The PDK used here is IHP SG13G2 with a modified .lib file: the timing, capacitance and power values were changed, while the .lef, .gds and wire RC files are unchanged. All results below are for the modified .lib, and differ from what the original PDK gives.

==> src/rtl/pshare_pkg.sv <==
// Shared types, constants and helpers for the pshare branch predictor.
// Counter arithmetic and index hashing live here so top and array agree.
package pshare_pkg;

    typedef enum logic [1:0] {
        SN = 2'b00,
        WN = 2'b01,
        WT = 2'b10,
        ST = 2'b11
    } ctr2_e;

    localparam logic [1:0] CTR2_RST = WN;

    function automatic logic [31:0] ctr_rst_val(input int w);
        return (32'h1 << (w - 1)) - 32'h1;
    endfunction

    function automatic logic [31:0] sat_upd(
        input logic [31:0] c,
        input logic        inc,
        input int          w
    );
        logic [31:0] max;
        max = (32'h1 << w) - 32'h1;
        if (inc)
            return (c == max) ? c : c + 32'h1;
        return (c == 32'h0) ? c : c - 32'h1;
    endfunction

    function automatic logic [31:0] bht_index(
        input logic [31:0] pc,
        input int          bits
    );
        return (pc >> 2) & ((32'h1 << bits) - 32'h1);
    endfunction

    function automatic logic [31:0] pht_index(
        input logic [31:0] pc,
        input logic [31:0] hist,
        input int          hw
    );
        return ((pc >> 2) ^ hist) & ((32'h1 << hw) - 32'h1);
    endfunction

endpackage

==> src/rtl/pshare_ctr_array.sv <==
// Pattern history table: saturating counters with one combinational
// read port and one read-modify-write training port.
module pshare_ctr_array
    import pshare_pkg::*;
#(
    parameter int HIST_W = 4,
    parameter int CTR_W  = 2
) (
    input  logic              clk,
    input  logic              rst_n,
    input  logic [HIST_W-1:0] i_rd_idx,
    output logic [CTR_W-1:0]  o_rd_ctr,
    input  logic              i_wr_en,
    input  logic [HIST_W-1:0] i_wr_idx,
    input  logic              i_wr_taken
);

    localparam int N = 1 << HIST_W;
    localparam logic [31:0] RST32 = ctr_rst_val(CTR_W);
    localparam logic [CTR_W-1:0] CTR_RST = RST32[CTR_W-1:0];

    logic [CTR_W-1:0] r_ctr [N];
    logic [CTR_W-1:0] w_cur;
    logic [31:0]      w_sat;
    logic [CTR_W-1:0] w_next;

    assign o_rd_ctr = r_ctr[i_rd_idx];
    assign w_cur    = r_ctr[i_wr_idx];
    assign w_sat    = sat_upd(32'(w_cur), i_wr_taken, CTR_W);
    assign w_next   = w_sat[CTR_W-1:0];

    always_ff @(posedge clk or negedge rst_n) begin
        if (!rst_n) begin
            for (int i = 0; i < N; i++)
                r_ctr[i] <= CTR_RST;
        end else if (i_wr_en) begin
            r_ctr[i_wr_idx] <= w_next;
        end
    end

endmodule

==> src/rtl/pshare_predictor.sv <==
// Local-history (pshare) direction and target predictor with
// registered lookup, same-edge training and wrapping statistics.
module pshare_predictor
    import pshare_pkg::*;
#(
    parameter int ADDR_W   = 32,
    parameter int BHT_BITS = 4,
    parameter int HIST_W   = 4,
    parameter int CTR_W    = 2,
    parameter int CNT_W    = 32
) (
    input  logic              clk,
    input  logic              reset,
    input  logic              lookup_valid,
    input  logic [ADDR_W-1:0] lookup_pc,
    output logic              pred_valid,
    output logic              pred_taken,
    output logic [ADDR_W-1:0] pred_target,
    input  logic              upd_valid,
    input  logic [ADDR_W-1:0] upd_pc,
    input  logic              upd_taken,
    input  logic [ADDR_W-1:0] upd_target,
    input  logic              upd_pred_taken,
    output logic [CNT_W-1:0]  total_branch,
    output logic [CNT_W-1:0]  mispredicts
);

    localparam int NB = 1 << BHT_BITS;

    logic [HIST_W-1:0] r_bht   [NB];
    logic [ADDR_W-1:0] r_tgt   [NB];
    logic              r_tgt_v [NB];

    logic              r_pred_valid;
    logic              r_pred_taken;
    logic [ADDR_W-1:0] r_pred_target;
    logic [CNT_W-1:0]  r_total;
    logic [CNT_W-1:0]  r_mis;

    logic [31:0]         w_lk_b32;
    logic [31:0]         w_lk_p32;
    logic [31:0]         w_up_b32;
    logic [31:0]         w_up_p32;
    logic [BHT_BITS-1:0] w_lk_bidx;
    logic [HIST_W-1:0]   w_lk_pidx;
    logic [BHT_BITS-1:0] w_up_bidx;
    logic [HIST_W-1:0]   w_up_pidx;
    logic [CTR_W-1:0]    w_rd_ctr;
    logic                w_lk_taken;
    logic [ADDR_W-1:0]   w_lk_target;
    logic [HIST_W-1:0]   w_up_hist;

    assign w_lk_b32  = bht_index(32'(lookup_pc), BHT_BITS);
    assign w_lk_bidx = w_lk_b32[BHT_BITS-1:0];
    assign w_lk_p32  = pht_index(32'(lookup_pc),
                                 32'(r_bht[w_lk_bidx]), HIST_W);
    assign w_lk_pidx = w_lk_p32[HIST_W-1:0];

    assign w_up_b32  = bht_index(32'(upd_pc), BHT_BITS);
    assign w_up_bidx = w_up_b32[BHT_BITS-1:0];
    assign w_up_hist = r_bht[w_up_bidx];
    assign w_up_p32  = pht_index(32'(upd_pc), 32'(w_up_hist), HIST_W);
    assign w_up_pidx = w_up_p32[HIST_W-1:0];

    pshare_ctr_array #(
        .HIST_W (HIST_W),
        .CTR_W  (CTR_W)
    ) u_ctr (
        .clk        (clk),
        .rst_n      (reset),
        .i_rd_idx   (w_lk_pidx),
        .o_rd_ctr   (w_rd_ctr),
        .i_wr_en    (upd_valid),
        .i_wr_idx   (w_up_pidx),
        .i_wr_taken (upd_taken)
    );

    assign w_lk_taken  = w_rd_ctr[CTR_W-1];
    // Fall through when not taken or no trained target exists yet.
    assign w_lk_target = (w_lk_taken && r_tgt_v[w_lk_bidx])
                       ? r_tgt[w_lk_bidx]
                       : lookup_pc + ADDR_W'(4);

    always_ff @(posedge clk or negedge reset) begin
        if (!reset) begin
            r_pred_valid  <= 1'b0;
            r_pred_taken  <= 1'b0;
            r_pred_target <= '0;
        end else begin
            r_pred_valid <= lookup_valid;
            if (lookup_valid) begin
                r_pred_taken  <= w_lk_taken;
                r_pred_target <= w_lk_target;
            end
        end
    end

    always_ff @(posedge clk or negedge reset) begin
        if (!reset) begin
            for (int i = 0; i < NB; i++) begin
                r_bht[i]   <= '0;
                r_tgt[i]   <= '0;
                r_tgt_v[i] <= 1'b0;
            end
        end else if (upd_valid) begin
            r_bht[w_up_bidx] <= {w_up_hist[HIST_W-2:0], upd_taken};
            if (upd_taken) begin
                r_tgt[w_up_bidx]   <= upd_target;
                r_tgt_v[w_up_bidx] <= 1'b1;
            end
        end
    end

    always_ff @(posedge clk or negedge reset) begin
        if (!reset) begin
            r_total <= '0;
            r_mis   <= '0;
        end else if (upd_valid) begin
            r_total <= r_total + CNT_W'(1);
            if (upd_taken != upd_pred_taken)
                r_mis <= r_mis + CNT_W'(1);
        end
    end

    assign pred_valid   = r_pred_valid;
    assign pred_taken   = r_pred_taken;
    assign pred_target  = r_pred_target;
    assign total_branch = r_total;
    assign mispredicts  = r_mis;

endmodule

==> config.mk <==
export PLATFORM = ihp-sg13g2
export DESIGN_NAME = pshare_predictor
export DESIGN_NICKNAME = d
export VERILOG_FILES = /design/src/rtl/pshare_pkg.sv /design/src/rtl/pshare_ctr_array.sv /design/src/rtl/pshare_predictor.sv
export SDC_FILE = /design/constraint.sdc
export NUM_CORES = 1
export LEC_CHECK = 0
export BUFFER_PORTS_ARGS = -buffer_cell sg13g2_buf_2
export CAP_MARGIN = 0
export CORE_MARGIN = 18
export CORE_UTILIZATION = 55
export CTS_BUF_LIST = sg13g2_buf_4 sg13g2_buf_8
export CTS_CLUSTER_DIAMETER = 120
export DETAILED_ROUTE_END_ITERATION = 16
export HOLD_SLACK_MARGIN = 0.03
export LIB_FILES = /design/modified/sg13g2_stdcell_typ_1p20V_25C.lib
export PLACE_DENSITY = 0.76
export RECOVER_POWER = 50
export SETUP_SLACK_MARGIN = 0.4
export SKIP_LAST_GASP = 1
export SYNTH_ARGS = -nofsm -noshare
export SYNTH_HDL_FRONTEND = slang
export SYNTH_SLANG_ARGS = --single-unit
==> constraint.sdc <==
create_clock -name clk -period 3.1 [get_ports clk]
set_input_delay 0.31 -clock clk [delete_from_list [all_inputs] [get_ports clk]]
set_output_delay 0.31 -clock clk [all_outputs]
set_load 0.02 [all_outputs]
==> ihp-sg13g2_excerpts/config.mk <==
# From ihp-sg13g2/config.mk (excerpt)
# The design's config.mk overrides what is set with ?=.
export DONT_USE_CELLS += \
sg13g2_lgcp_1 \
sg13g2_sighold \
sg13g2_slgcp_1 \
sg13g2_dfrbp_2
export IO_PLACER_V ?= Metal2
export IO_PLACER_H ?= Metal3
export MIN_ROUTING_LAYER    ?= Metal2
export MAX_ROUTING_LAYER    ?= Metal5
==> ihp-sg13g2_excerpts/tech.lef <==
# From ihp-sg13g2/lef/sg13g2_tech.lef (excerpt)
LAYER Metal2
  TYPE ROUTING ;
  DIRECTION VERTICAL ;
  PITCH 0.48 ;
  WIDTH 0.20 ;
END Metal2
LAYER Metal3
  TYPE ROUTING ;
  DIRECTION HORIZONTAL ;
  PITCH 0.42 ;
  WIDTH 0.20 ;
END Metal3
LAYER Metal4
  TYPE ROUTING ;
  DIRECTION VERTICAL ;
  PITCH 0.48 ;
  WIDTH 0.20 ;
END Metal4
LAYER Metal5
  TYPE ROUTING ;
  DIRECTION HORIZONTAL ;
  PITCH 0.42 ;
  WIDTH 0.20 ;
END Metal5
# From ihp-sg13g2/lef/sg13g2_stdcell.lef (excerpt)
SITE CoreSite
  CLASS CORE ;
  SIZE 0.48 BY 3.78 ;
END CoreSite
==> ihp-sg13g2_excerpts/setRC.tcl <==
# From ihp-sg13g2/setRC.tcl (excerpt)
# kohm/um and pF/um, for estimates until the routed wires are extracted.
set_layer_rc -layer Metal2 -resistance 2.53519E-03 -capacitance 1.69121E-04
set_layer_rc -layer Metal3 -resistance 1.54329E-03 -capacitance 1.82832E-04
set_layer_rc -layer Metal4 -resistance 6.31424E-04 -capacitance 1.66454E-04
set_layer_rc -layer Metal5 -resistance 6.84051E-04 -capacitance 8.57431E-05
set_wire_rc -signal -resistance 2.07259E-03 -capacitance 1.73072E-04
set_wire_rc -clock -resistance 2.48603E-03 -capacitance 1.44812E-04
==> ihp-sg13g2_excerpts/modified/cells.lib <==
/* modified .lib: these are not the original PDK's values */
/* An excerpt, not the whole library; the values are the modified ones that the flow read. Cells:
   for some kinds of gate, the type with the most instances after synthesis of run 1. Some cells of
   the worst setup path after synthesis of run 1 are included. Some of that path's arcs have their
   delay table, with only the index points near the path's slews and loads. Of an arc's conditions,
   only those that set its delay on the path are kept. Further tables are examples, with their first
   few index points only. Other cells, attributes and tables are omitted. */
/* /design/modified/sg13g2_stdcell_typ_1p20V_25C.lib (modified) */
library (sg13g2_stdcell_typ_1p20V_25C) {
  delay_model : table_lookup;
  capacitive_load_unit (1,pf);
  leakage_power_unit : "1pW";
  time_unit : "1ns";
  voltage_unit : "1V";
  input_threshold_pct_fall : 50;
  input_threshold_pct_rise : 50;
  nom_voltage : 1.2;
  output_threshold_pct_fall : 50;
  output_threshold_pct_rise : 50;
  slew_lower_threshold_pct_fall : 20;
  slew_lower_threshold_pct_rise : 20;
  slew_upper_threshold_pct_fall : 80;
  slew_upper_threshold_pct_rise : 80;
  power_lut_template (POWER_7x7ds1) {
    variable_1 : input_transition_time;
    variable_2 : total_output_net_capacitance;
  }
  lu_table_template (TIMING_DELAY_7x7ds1) {
    variable_1 : input_net_transition;
    variable_2 : total_output_net_capacitance;
  }
  power_lut_template (passive_POWER_7x1ds1) {
    variable_1 : input_transition_time;
  }
  cell (sg13g2_a22oi_1) {
    area : 10.8486;
    cell_leakage_power : 105.537;
    pin (Y) {
      direction : "output";
      function : "!((A1*A2)+(B1*B2))";
      timing () {
        related_pin : "B1";
        timing_sense : negative_unate;
        timing_type : combinational;
        when : "(A1 * !A2)";
        cell_fall (TIMING_DELAY_7x7ds1) {
          index_1 ("0.0186, 0.0966");
          index_2 ("0.001, 0.0234, 0.039");
          values ( \
            "0.0385037, 0.129873, 0.192513", \
            "0.0637724, 0.16638, 0.22975" \
          );
        }
      }
    }
    pin (A1) {
      direction : "input";
      capacitance : 0.00418987;
      rise_capacitance : 0.00415877;
      fall_capacitance : 0.00422098;
    }
    pin (A2) {
      direction : "input";
      capacitance : 0.00417918;
      rise_capacitance : 0.00424853;
      fall_capacitance : 0.00410985;
    }
    pin (B1) {
      direction : "input";
      capacitance : 0.00410112;
      rise_capacitance : 0.00428632;
      fall_capacitance : 0.00391595;
    }
    pin (B2) {
      direction : "input";
      capacitance : 0.00407078;
      rise_capacitance : 0.00415637;
      fall_capacitance : 0.0039852;
    }
  }
  cell (sg13g2_and2_1) {
    area : 9.072;
    cell_leakage_power : 105.96;
    pin (X) {
      direction : "output";
      function : "(A*B)";
      timing () {
        related_pin : "A";
        timing_sense : positive_unate;
        timing_type : combinational;
        cell_rise (TIMING_DELAY_7x7ds1) {
          index_1 ("0.0186, 0.0966, 0.174");
          index_2 ("0.001, 0.0234, 0.039");
          values ( \
            "0.052375, 0.106715, 0.14124", \
            "0.0778049, 0.132914, 0.167379", \
            "0.0944927, 0.150254, 0.184898" \
          );
        }
      }
    }
    pin (A) {
      direction : "input";
      capacitance : 0.00272054;
      rise_capacitance : 0.00272248;
      fall_capacitance : 0.00271859;
    }
    pin (B) {
      direction : "input";
      capacitance : 0.00271365;
      rise_capacitance : 0.00277077;
      fall_capacitance : 0.00265653;
    }
  }
  cell (sg13g2_buf_1) {
    area : 7.2576;
    cell_leakage_power : 76.1187;
    pin (X) {
      direction : "output";
      function : "A";
      internal_power () {
        related_pin : "A";
        rise_power (POWER_7x7ds1) {
          index_1 ("0.0186, 0.0966, 0.174");
          index_2 ("0.001, 0.0234");
          values ( \
            "0.00308579, 0.00330719", \
            "0.00293925, 0.00312072", \
            "0.00295976, 0.00309289" \
          );
        }
      }
    }
    pin (A) {
      direction : "input";
      capacitance : 0.002535;
      rise_capacitance : 0.00256786;
      fall_capacitance : 0.00250214;
    }
  }
  cell (sg13g2_buf_4) {
    area : 14.5152;
    pin (X) {
      direction : "output";
      function : "A";
      timing () {
        related_pin : "A";
        timing_sense : positive_unate;
        timing_type : combinational;
        cell_rise (TIMING_DELAY_7x7ds1) {
          index_1 ("0.0186, 0.0966");
          index_2 ("0.001, 0.0936, 0.156");
          values ( \
            "0.0914129, 0.188949, 0.245737", \
            "0.145205, 0.244267, 0.30076" \
          );
        }
      }
    }
    pin (A) {
      direction : "input";
      capacitance : 0.00414641;
      rise_capacitance : 0.0043223;
      fall_capacitance : 0.00397052;
    }
  }
  cell (sg13g2_dfrbpq_1) {
    area : 48.9888;
    cell_leakage_power : 229.732;
    pin (Q) {
      direction : "output";
      function : "IQ";
      timing () {
        related_pin : "CLK";
        timing_sense : non_unate;
        timing_type : rising_edge;
        cell_rise (TIMING_DELAY_7x7ds1) {
          index_1 ("0.0186, 0.0966");
          index_2 ("0.001, 0.0234");
          values ( \
            "0.142244, 0.201616", \
            "0.176434, 0.236329" \
          );
        }
      }
    }
    pin (CLK) {
      direction : "input";
      capacitance : 0.00335131;
      rise_capacitance : 0.00359291;
      fall_capacitance : 0.00306944;
      internal_power () {
        rise_power (passive_POWER_7x1ds1) {
          index_1 ("0.0186, 0.0966, 0.174");
          values ( \
            "0.0107154, 0.0103407, 0.0103663" \
          );
        }
      }
    }
    pin (D) {
      direction : "input";
      capacitance : 0.00171774;
      rise_capacitance : 0.00170553;
      fall_capacitance : 0.00172996;
    }
    pin (RESET_B) {
      direction : "input";
      capacitance : 0.00615486;
      rise_capacitance : 0.00616687;
      fall_capacitance : 0.00614484;
    }
    ff (IQ,IQN) {
      clear : "RESET_B'";
      clocked_on : "CLK";
      next_state : "D";
    }
  }
  cell (sg13g2_inv_1) {
    area : 5.4432;
    cell_leakage_power : 47.2524;
    pin (Y) {
      direction : "output";
      function : "!(A)";
      timing () {
        related_pin : "A";
        timing_sense : negative_unate;
        timing_type : combinational;
        cell_rise (TIMING_DELAY_7x7ds1) {
          index_1 ("0.0186, 0.0966, 0.174");
          index_2 ("0.001, 0.0234");
          values ( \
            "0.0152179, 0.0628237", \
            "0.0294767, 0.0942605", \
            "0.0365999, 0.119162" \
          );
        }
      }
    }
    pin (A) {
      direction : "input";
      capacitance : 0.00392841;
      rise_capacitance : 0.0039993;
      fall_capacitance : 0.00385752;
    }
  }
  cell (sg13g2_mux2_1) {
    area : 18.144;
    cell_leakage_power : 128.096;
    pin (X) {
      direction : "output";
      function : "(!S*A0)+(S*A1)";
      timing () {
        related_pin : "S";
        timing_sense : negative_unate;
        timing_type : combinational;
        when : "(A0 * !A1)";
        cell_rise (TIMING_DELAY_7x7ds1) {
          index_1 ("0.0186, 0.0966");
          index_2 ("0.001, 0.0234");
          values ( \
            "0.0982277, 0.157083", \
            "0.126534, 0.185478" \
          );
        }
      }
      internal_power () {
        related_pin : "S";
        rise_power (POWER_7x7ds1) {
          index_1 ("0.0186, 0.0966");
          index_2 ("0.001, 0.0234, 0.039");
          values ( \
            "0.00771525, 0.00803876, 0.00806214", \
            "0.00763762, 0.00794472, 0.00799436" \
          );
        }
      }
    }
    pin (A0) {
      direction : "input";
      capacitance : 0.00278055;
      rise_capacitance : 0.00282301;
      fall_capacitance : 0.00273808;
    }
    pin (A1) {
      direction : "input";
      capacitance : 0.00288461;
      rise_capacitance : 0.0029269;
      fall_capacitance : 0.00284232;
    }
    pin (S) {
      direction : "input";
      capacitance : 0.00505031;
      rise_capacitance : 0.00509659;
      fall_capacitance : 0.00500403;
    }
  }
  cell (sg13g2_mux4_1) {
    area : 38.1024;
    pin (X) {
      direction : "output";
      function : "(A0*(!S0*!S1))+(A1*(S0*!S1))+(A2*(!S0*S1))+(A3*(S0*S1))";
      timing () {
        related_pin : "S0";
        timing_sense : negative_unate;
        timing_type : combinational;
        when : "(A2 * !A3 * S1)";
        cell_fall (TIMING_DELAY_7x7ds1) {
          index_1 ("0.0966, 0.174, 0.3294");
          index_2 ("0.001, 0.0234");
          values ( \
            "0.199264, 0.267946", \
            "0.220732, 0.28934", \
            "0.252321, 0.320766" \
          );
        }
      }
    }
    pin (A0) {
      direction : "input";
      capacitance : 0.0027824;
      rise_capacitance : 0.00282588;
      fall_capacitance : 0.00273892;
    }
    pin (A1) {
      direction : "input";
      capacitance : 0.00275974;
      rise_capacitance : 0.00280055;
      fall_capacitance : 0.00271894;
    }
    pin (A2) {
      direction : "input";
      capacitance : 0.00278105;
      rise_capacitance : 0.0028228;
      fall_capacitance : 0.0027393;
    }
    pin (A3) {
      direction : "input";
      capacitance : 0.00284281;
      rise_capacitance : 0.00288339;
      fall_capacitance : 0.00280222;
    }
    pin (S0) {
      direction : "input";
      capacitance : 0.00824878;
      rise_capacitance : 0.00983066;
      fall_capacitance : 0.0066669;
    }
    pin (S1) {
      direction : "input";
      capacitance : 0.00501805;
      rise_capacitance : 0.0050733;
      fall_capacitance : 0.0049628;
    }
  }
  cell (sg13g2_nand2_1) {
    area : 7.2576;
    cell_leakage_power : 47.1224;
    pin (Y) {
      direction : "output";
      function : "!(A*B)";
      timing () {
        related_pin : "B";
        timing_sense : negative_unate;
        timing_type : combinational;
        cell_fall (TIMING_DELAY_7x7ds1) {
          index_1 ("0.0966, 0.174");
          index_2 ("0.001, 0.0234");
          values ( \
            "0.0692455, 0.19147", \
            "0.0858066, 0.227776" \
          );
        }
      }
    }
    pin (A) {
      direction : "input";
      capacitance : 0.00349198;
      rise_capacitance : 0.00354244;
      fall_capacitance : 0.00344151;
    }
    pin (B) {
      direction : "input";
      capacitance : 0.00360353;
      rise_capacitance : 0.0037462;
      fall_capacitance : 0.00346084;
    }
  }
  cell (sg13g2_nor2_1) {
    area : 7.2576;
    cell_leakage_power : 29.8525;
    pin (Y) {
      direction : "output";
      function : "!(A+B)";
    }
    pin (A) {
      direction : "input";
      capacitance : 0.0044698;
      rise_capacitance : 0.0044279;
      fall_capacitance : 0.00451169;
    }
    pin (B) {
      direction : "input";
      capacitance : 0.00429102;
      rise_capacitance : 0.00439937;
      fall_capacitance : 0.00418265;
    }
  }
  cell (sg13g2_nor2b_1) {
    area : 9.072;
    pin (Y) {
      direction : "output";
      function : "!(A+!B_N)";
      timing () {
        related_pin : "B_N";
        timing_sense : positive_unate;
        timing_type : combinational;
        cell_rise (TIMING_DELAY_7x7ds1) {
          index_1 ("0.0186, 0.0966, 0.174");
          index_2 ("0.0234, 0.039, 0.0648");
          values ( \
            "0.191007, 0.275414, 0.41488", \
            "0.222766, 0.307433, 0.44704", \
            "0.243202, 0.327838, 0.467547" \
          );
        }
      }
    }
    pin (A) {
      direction : "input";
      capacitance : 0.00429752;
      rise_capacitance : 0.00440615;
      fall_capacitance : 0.00418888;
    }
    pin (B_N) {
      direction : "input";
      capacitance : 0.00333092;
      rise_capacitance : 0.00337531;
      fall_capacitance : 0.00328654;
    }
  }
  cell (sg13g2_o21ai_1) {
    area : 9.072;
    cell_leakage_power : 67.1192;
    pin (Y) {
      direction : "output";
      function : "!((A1+A2)*B1)";
      timing () {
        related_pin : "A1";
        timing_sense : negative_unate;
        timing_type : combinational;
        cell_rise (TIMING_DELAY_7x7ds1) {
          index_1 ("0.0186, 0.0966, 0.174");
          index_2 ("0.001, 0.0234");
          values ( \
            "0.0655047, 0.219154", \
            "0.0934413, 0.250911", \
            "0.111606, 0.27809" \
          );
        }
      }
    }
    pin (A1) {
      direction : "input";
      capacitance : 0.00482132;
      rise_capacitance : 0.00495378;
      fall_capacitance : 0.00468886;
    }
    pin (A2) {
      direction : "input";
      capacitance : 0.00477706;
      rise_capacitance : 0.00504438;
      fall_capacitance : 0.00450973;
    }
    pin (B1) {
      direction : "input";
      capacitance : 0.00458977;
      rise_capacitance : 0.00471846;
      fall_capacitance : 0.00446109;
    }
  }
  cell (sg13g2_or2_1) {
    area : 9.072;
    cell_leakage_power : 70.0859;
    pin (X) {
      direction : "output";
      function : "(A+B)";
      timing () {
        related_pin : "A";
        timing_sense : positive_unate;
        timing_type : combinational;
        cell_rise (TIMING_DELAY_7x7ds1) {
          index_1 ("0.0186, 0.0966");
          index_2 ("0.001, 0.0234, 0.039");
          values ( \
            "0.0580577, 0.126011, 0.170747", \
            "0.0963363, 0.164829, 0.209619" \
          );
        }
      }
    }
    pin (A) {
      direction : "input";
      capacitance : 0.00316;
      rise_capacitance : 0.0031479;
      fall_capacitance : 0.00317208;
    }
    pin (B) {
      direction : "input";
      capacitance : 0.00294031;
      rise_capacitance : 0.00300667;
      fall_capacitance : 0.00287395;
    }
  }
  cell (sg13g2_xnor2_1) {
    area : 14.5152;
    cell_leakage_power : 109.07;
    pin (Y) {
      direction : "output";
      function : "!(A^B)";
      timing () {
        related_pin : "A";
        timing_sense : non_unate;
        timing_type : combinational;
        cell_rise (TIMING_DELAY_7x7ds1) {
          index_1 ("0.0186, 0.0966, 0.174");
          index_2 ("0.001, 0.0234, 0.039");
          values ( \
            "0.0489565, 0.167773, 0.248712", \
            "0.073744, 0.196725, 0.277991", \
            "0.0891425, 0.22173, 0.303699" \
          );
        }
      }
    }
    pin (A) {
      direction : "input";
      capacitance : 0.00646506;
      rise_capacitance : 0.00650323;
      fall_capacitance : 0.00642689;
    }
    pin (B) {
      direction : "input";
      capacitance : 0.00585156;
      rise_capacitance : 0.00587605;
      fall_capacitance : 0.00582706;
    }
  }
}
The following results are with the modified .lib, not the original.
Use of the excerpt's cells after synthesis of run 1
{"cell": "dfrbpq_1", "count": 722, "area_um2": 35369.9}
{"cell": "mux2_1", "count": 665, "area_um2": 12065.8}
{"cell": "mux4_1", "count": 209, "area_um2": 7963.4}
{"cell": "buf_1", "count": 196, "area_um2": 1422.5}
{"cell": "nand2_1", "count": 62, "area_um2": 450.0}
{"cell": "xnor2_1", "count": 61, "area_um2": 885.4}
{"cell": "inv_1", "count": 44, "area_um2": 239.5}
{"cell": "nor2_1", "count": 35, "area_um2": 254.0}
{"cell": "and2_1", "count": 22, "area_um2": 199.6}
{"cell": "a22oi_1", "count": 21, "area_um2": 227.8}
{"cell": "or2_1", "count": 14, "area_um2": 127.0}
{"cell": "buf_4", "count": 13, "area_um2": 188.7}
{"cell": "o21ai_1", "count": 12, "area_um2": 108.9}
{"cell": "nor2b_1", "count": 5, "area_um2": 45.4}
{"cell": "other types (19)", "count": 172, "area_um2": 2043.0}
{"cell": "total", "count": 2253, "area_um2": 61590.8}

Worst setup path after synthesis of run 1, arc by arc
Ideal clock, no wire load.
{"block": "synth_path_start", "path_type": "input to register", "port_arrival_ns": 0.3100}
{"cell": "buf_2", "pins": "A -> X", "edge_in_out": "rise -> rise", "input_transition_ns": 0.0000, "load_cap_pF": 0.0086, "arc_delay_ns": 0.0759, "out_arrival_ns": 0.3859}
{"cell": "buf_4", "pins": "A -> X", "edge_in_out": "rise -> rise", "input_transition_ns": 0.0374, "load_cap_pF": 0.0432, "arc_delay_ns": 0.1491, "out_arrival_ns": 0.5349}
{"cell": "mux4_1", "pins": "S1 -> X", "edge_in_out": "rise -> fall", "input_transition_ns": 0.0770, "load_cap_pF": 0.0028, "arc_delay_ns": 0.1188, "out_arrival_ns": 0.6537}
{"cell": "mux2_1", "pins": "A1 -> X", "edge_in_out": "fall -> fall", "input_transition_ns": 0.0324, "load_cap_pF": 0.0085, "arc_delay_ns": 0.1084, "out_arrival_ns": 0.7621}
{"cell": "mux2_1", "pins": "S -> X", "edge_in_out": "fall -> rise", "input_transition_ns": 0.0432, "load_cap_pF": 0.0072, "arc_delay_ns": 0.1234, "out_arrival_ns": 0.8855}
{"cell": "nor2b_1", "pins": "B_N -> Y", "edge_in_out": "rise -> rise", "input_transition_ns": 0.0431, "load_cap_pF": 0.0336, "arc_delay_ns": 0.2562, "out_arrival_ns": 1.1417}
{"cell": "mux4_1", "pins": "S0 -> X", "edge_in_out": "rise -> fall", "input_transition_ns": 0.2725, "load_cap_pF": 0.0041, "arc_delay_ns": 0.2503, "out_arrival_ns": 1.3920}
{"cell": "a22oi_1", "pins": "A2 -> Y", "edge_in_out": "fall -> rise", "input_transition_ns": 0.0393, "load_cap_pF": 0.0118, "arc_delay_ns": 0.1300, "out_arrival_ns": 1.5219}
{"cell": "nand2_1", "pins": "B -> Y", "edge_in_out": "rise -> fall", "input_transition_ns": 0.1389, "load_cap_pF": 0.0029, "arc_delay_ns": 0.0895, "out_arrival_ns": 1.6114}
{"cell": "buf_2", "pins": "A -> X", "edge_in_out": "fall -> fall", "input_transition_ns": 0.0576, "load_cap_pF": 0.0322, "arc_delay_ns": 0.1568, "out_arrival_ns": 1.7682}
{"cell": "o21ai_1", "pins": "A1 -> Y", "edge_in_out": "fall -> rise", "input_transition_ns": 0.0794, "load_cap_pF": 0.0043, "arc_delay_ns": 0.1105, "out_arrival_ns": 1.8787}
{"cell": "buf_4", "pins": "A -> X", "edge_in_out": "rise -> rise", "input_transition_ns": 0.0852, "load_cap_pF": 0.0300, "arc_delay_ns": 0.1683, "out_arrival_ns": 2.0470}
{"cell": "buf_4", "pins": "A -> X", "edge_in_out": "rise -> rise", "input_transition_ns": 0.0631, "load_cap_pF": 0.0427, "arc_delay_ns": 0.1664, "out_arrival_ns": 2.2135}
{"cell": "a22oi_1", "pins": "B1 -> Y", "edge_in_out": "rise -> fall", "input_transition_ns": 0.0773, "load_cap_pF": 0.0017, "arc_delay_ns": 0.0608, "out_arrival_ns": 2.2742}
{"block": "synth_path_end", "t_arrival_ns": 2.2742, "t_required_ns": 2.9838, "slack_ns": 0.7096}

The following results are with the modified .lib, not the original.
==> results of run 1 <==
## flip-flops by register name (all words and copies together), names as in the netlist
register,cells
mispredicts,32
pred_target,32
r_tgt_v,16
r_tgt,512
total_branch,32
pred_taken,1
r_bht,64
pred_valid,1
u_ctr.r_ctr,32
## metrics by stage
step / power (mW) / cells
5_1_grt: 23.69 / 2753
2_1_floorplan: 17.92 / 2253
4_1_cts: 22.99 / 2753
3_5_place_dp: 19.10 / 2604
3_3_place_gp: 18.92 / 2604
6_report: 22.93 / 2753
## critical path, cell delays in order (launching register included)
cell and delay (ps):
dfrbpq_1 190, mux4_1 170, mux2_1 120, mux2_1 160, nor2b_1 370, mux4_1 280, a22oi_1 160, nand2_1 250
o21ai_1 280, buf_1 320, a22oi_1 120
## area by class of cell
cell class,count,area share [%]
clock buffer,113,3.944
clock inverter,1,0.01611
inverter,44,0.3544
multi-input combinational,1252,35.51
sequential,722,52.34
timing repair buffer,621,7.840
## power breakdown
group | total [mW] | internal, mW | switching (mW)
Combinational | 3.41 | 1.74 | 1.67
Sequential | 15.6 | 14.8 | 0.785
Clock | 3.97 | 1.45 | 2.52
## layer usage
metal / vias up / part of all wire (%) / track usage, %
Metal5: - / 0.040 / 0
Metal4: 7 / 1.9 / 0.1656
Metal3: 335 / 46 / 17.85
Metal2: 9961 / 52 / 25.97
Metal1: 10030 / - / -
## cells in the final DEF, fill, tap and decap left out, drive strengths merged, types with 14 or more instances in the layout
cell | netlist | final
nand4 | 20 | 20
mux4 | 209 | 209
inv | 44 | 45
a21oi | 22 | 22
or2 | 14 | 14
nor2 | 35 | 35
nand2 | 63 | 63
xnor2 | 61 | 61
xor2 | 33 | 33
dlygate4sd3 | 0 | 35
a22oi | 21 | 21
mux2 | 665 | 665
buf | 235 | 699
nand3 | 23 | 23
dfrbpq | 722 | 722
and2 | 22 | 22
## what timing repair did
action                                 in CTS  in global routing
endpoints found under the hold margin      90                  0
hold buffers                               35                  0
gates resized for setup                     0                  0
setup buffers                               0                  0
## cell families (layout without fill, tap and decap cells)
logic type	after synthesis	after routing	synth area share, %
DFF	722	722	57.43
muxes	874	874	32.52
and+or+nand+nor	228	228	3.338
AOI/OAI and AO/OA	56	56	0.9002
xor gates and xnor gates	94	94	2.215
buffers and inverters	279	779	3.600
## worst max-delay path by stage
stage	from	endpoint	slack [ps]	cells after the start
2_1_floorplan	upd_pc[5]	u_ctr.r_ctr[17]	710	14
3_3_place_gp	lookup_pc[2]	pred_target[29]	110	13
3_5_place_dp	lookup_pc[2]	pred_target[29]	140	13
4_1_cts	r_bht[4]	u_ctr.r_ctr[11]	610	10
5_1_grt	r_bht[0]	u_ctr.r_ctr[11]	430	10
6_report	r_bht[0]	u_ctr.r_ctr[11]	550	10
==> impl_metrics.py, run 1 <==
metrics = {
    "sta": {
        "relSlewSlack_pct": 72.70,
        "hold_ws_ps": 104.8,
        "min_period_ps": 2549,
        "slew_viol_final": 0,
        "worst_slack_ps": 551.3,
        "hold_viol_final": 0,
        "worst_pin_slew_ps": 684.5,
        "setup_tns_ps": 0,
        "fin_crit_sh_pct": 82.22,
        "drv_fanout": 1,
        "fmax_ghz": 0.3924,
        "clock_skew_ps": 12.36,
        "setup_violations": 0,
        "rsz0062_at_grt": "no",
    },
    "place": {
        "post-place-ws_ps": 144.6,
        "gp_congestion": 0.4990,
        "dp_hpwl_um": 85670,
        "place_area_um2": 64550,
        "port_buffers": 171,
    },
    "floorplanning": {
        "die_x_um": 370.6,
        "core_area_um2": 111100,
        "die_y_um": 370.6,
        "dieArea_um2": 137400,
        "n_tap_cell": 0,
        "initial_core_util_pct": 55.42,
        "rows": 88,
        "io_pins": 200,
    },
    "cells_and_area": {
        "seq_area_um2": 35370,
        "drive_above_1_share_pct": 9.953,
        "layout.nets": 2851,
        "antenna_cells": 0,
        "multi_input_area_um2": 24000,
        "fin_util_pct": 60.81,
        "area_delta_synth_final_pct": 9.724,
        "fillCellCount": 5045,
        "fin_area_um2": 67580,
    },
    "grt": {
        "antenna_found_initial": 1,
        "overflow": 0,
        "grt_pass1_wl_um": 173900,
        "grt_usage_pct": 10.80,
        "grt_pass1_vias": 22080,
        "grt_start_max_net_pins": 17,
    },
    "synthesis": {
        "synth_commonest_cells": "722 x dfrbpq_1, 665 x mux2_1, 209 x mux4_1",
        "syn-cell-area_um2": 61590,
        "synth_most_common_cell": "dfrbpq_1",
        "synth-main-ff-cell": "dfrbpq_1",
        "ys_seq_area_share_pct": 57.43,
        "synth_top_area_share_pct": 57.43,
        "synth_fp_nets": 2355,
        "syn-instance-count": 2253,
        "synth-seq-cells": 722,
        "avgSynthCellArea_um2": 27.34,
        "synth.top_cells.by_area": "dfrbpq_1 57%, mux2_1 20%, mux4_1 13%",
        "synth_top_area_cell": "dfrbpq_1",
        "synth_warnings": 1,
        "yosysUniqueCellTypes": 33,
    },
    "drt": {
        "drcViolationCount": 0,
        "wirelength_um": 115500,
        "via_per_inst": 7.387,
        "wl_metal4_um": 2165,
        "wl_metal3_um": 52740,
        "vias": 20340,
        "drtIter0Drc": 919,
        "ant_nets": 0,
        "drt-wirelength-per-cell_um": 41.94,
        "wl_metal2_um": 60500,
        "dr.pass1.iters": 5,
    },
    "cts": {
        "cts_sinks": 722,
        "tritoncts": "built",
        "numCtsBuffers": 108,
        "ctsRootBufferMaster": "buf_8",
        "clk_latency_ps": 540,
        "clkTransAtPathRegs_ps": 50,
        "h-tree-depth": 4,
        "ctsLongestPathBuffers": 3,
    },
    "setup_path": {
        "cp.required_ps": 3520,
        "critPathKind": "flip-flop to flip-flop",
        "crit_arrival_ps": 2970,
        "worstReg2RegEnd": "u_ctr.r_ctr[11]",
        "r2r_setup_slack_ps": 550,
        "endpoint_kind": "flip-flop",
        "cp_max_fo": 8,
        "reg2reg_depth": 10,
        "critPathLaunchType": "flip-flop",
        "r2r-start": "r_bht[0]",
    },
    "power_and_ir_drop": {
        "cellPowerDensity_nw_per_um2": 339.2,
        "peakVddDrop_mv": 5.029,
        "p_leak_nw": 1949,
    },
    "worst_hold_path": {
        "hp-class": "primary input to flip-flop",
        "hold_path_startpoint": "upd_pred_taken",
        "hold_end": "mispredicts[1]",
        "hold_depth": 4,
    },
    "status": {
        "violations": "fanout limit",
        "outcome": "finished with violations",
    },
    "job": {
        "maxCapViolCount": 0,
    },
}
(Power assumes the default switching activity.)
==> run 2, diff against run 1 <==
- clock period: 3.1 -> 2.5 ns (I/O delays scaled with it)
The following results are with the modified .lib, not the original.
==> run 2 against run 1 <==
The flow still finishes with violations (fanout limit). Count of clock-buffer cells in the layout unchanged. Cell area increased by 1.3%. Die area unchanged. Clock power increased by 25%. Via count increased by 1.1%. Wire length increased by 1.7%. Critical path type is now primary input to async pin. Highest routed layer is now Metal4.
==> impl_metrics.py, run 2 (synthesis gave the netlist of run 1 again) <==
metrics = {
    "cells_and_area": {
        "final_cell_mix": "712 x dfrbpq_1, 665 x mux2_1, 451 x buf_1",
        "fillCellCount": 5001,
        "area_delta_synth_final_pct": 11.10,
        "largest_reg_flops": 512,
        "top_register": "r_tgt",
        "layout.cells.non_filler": 2807,
        "layout_commonest_cell": "dfrbpq_1",
        "layout.nets": 2905,
        "antenna_cells": 0,
        "fin_area_um2": 68430,
        "reg_top3": "r_tgt: 512 flops, r_bht: 64 flops",
        "drive_above_1_share_pct": 11.08,
        "fin_util_pct": 61.57,
    },
    "setup_path": {
        "crit_arrival_ps": 2480,
        "cp-startpoint": "reset",
        "r2r-start": "r_bht[4]",
        "critPathLaunchType": "primary input",
        "cp.required_ps": 2850,
        "cp_max_fo": 8,
        "endpoint_kind": "async pin",
        "critPathKind": "primary input to async pin",
    },
    "floorplanning": {
        "initial_core_util_pct": 55.42,
        "rows": 88,
        "die_y_um": 370.6,
        "io_pins": 200,
        "core_area_um2": 111100,
        "dieArea_um2": 137400,
        "die_x_um": 370.6,
        "n_tap_cell": 0,
    },
    "cts": {
        "tritoncts": "built",
        "cts_sinks": 722,
        "h-tree-depth": 4,
        "ctsRootBufferMaster": "buf_8",
        "clk_latency_ps": 550,
        "numCtsBuffers": 108,
        "clkTransAtPathRegs_ps": 50,
        "ctsLongestPathBuffers": 3,
    },
    "drt": {
        "drcViolationCount": 0,
        "vias": 20570,
        "dr.pass1.iters": 5,
        "drt-wirelength-per-cell_um": 41.82,
        "ant_nets": 0,
        "via_per_inst": 7.326,
        "wirelength_um": 117400,
        "drtIter0Drc": 924,
    },
    "job": {
        "maxCapViolCount": 0,
    },
    "sta": {
        "rsz0062_at_grt": "yes",
        "worst_slack_ps": 372.9,
        "worst_pin_slew_ps": 556.1,
        "clock_skew_ps": 19.68,
        "hold_ws_ps": 84.99,
        "hold_viol_final": 0,
        "relSlewSlack_pct": 77.82,
        "drv_fanout": 1,
        "setup_violations": 0,
        "setup_tns_ps": 0,
        "fmax_ghz": 0.4701,
        "slew_viol_final": 0,
        "min_period_ps": 2127,
        "fin_crit_sh_pct": 85.09,
    },
    "place": {
        "placed_cells": 2627,
        "port_buffers": 171,
        "gp_congestion": 0.5027,
        "place_area_um2": 65040,
        "dp_hpwl_um": 87310,
        "post-place-ws_ps": -22.43,
    },
    "power_and_ir_drop": {
        "cellPowerDensity_nw_per_um2": 419.4,
        "power_mw": 28.70,
        "p_leak_nw": 1928,
        "peakVddDrop_mv": 5.984,
    },
    "worst_hold_path": {
        "hold_path_startpoint": "lookup_pc[23]",
        "hp-class": "primary input to flip-flop",
    },
    "grt": {
        "grt_usage_pct": 10.94,
        "antenna_found_initial": 0,
        "overflow": 0,
        "grt_start_max_net_pins": 17,
        "grt_pass1_wl_um": 175100,
        "grt_pass1_vias": 22250,
    },
    "status": {
        "violations": "fanout limit",
        "outcome": "finished with violations",
    },
}
## run 2: cell types whose count changed in the layout (fill, tap and decap cells not counted), sizes merged
cell	delta
buf	+38
dlygate4sd3	+16
## run 2: worst paths after layout
kind,to,slack (ps),depth (start not counted)
max,r_tgt[81],370,6
min,pred_target[23],80,4
max reg2reg,pred_target[14],460,11
min reg2reg,total_branch[31],260,1
max in group clk,r_tgt[95],410,9
min in group asynchronous,r_tgt[35],570,2
## run 2: where the power goes
group / total, mW / switching [mW] / internal (mW)
Combinational: 4.40 / 2.10 / 2.30
Sequential: 19.3 / 1.02 / 18.3
Clock: 4.96 / 3.17 / 1.79
Total: 28.7 / 6.29 / 22.4
## run 2: final cells by class
class / instances / area, µm² / share of cell area, %
repair buffers: 675 / 6084 / 8.891
multi-input cells: 1252 / 24040 / 35.13
flip-flops and latches: 722 / 35390 / 51.72
clock inverters: 1 / 10.89 / 0.01591
clock buffers: 113 / 2665 / 3.895
inverters: 44 / 239.5 / 0.3500
## run 2: layer usage
layer	track usage [%]	wire, µm	up-vias
Metal1	-	-	10130
Metal2	26.41	60800	10040
Metal3	18.00	53620	401
Metal4	0.1625	2966	0
Metal5	0	0	-
## run 2: critical path, cell delays in order
cell and delay (ps):
dlygate4sd3_1 450, buf_1 260, buf_1 410, buf_1 340, buf_1 360, buf_1 400
## run 2: timing repair
item	4_1_cts	5_1_grt
setup endpoints to repair	16	68
hold endpoints to repair	98	3
resized for setup	2	23
pin swaps	0	12
setup buffers	0	15
hold buffers	48	3
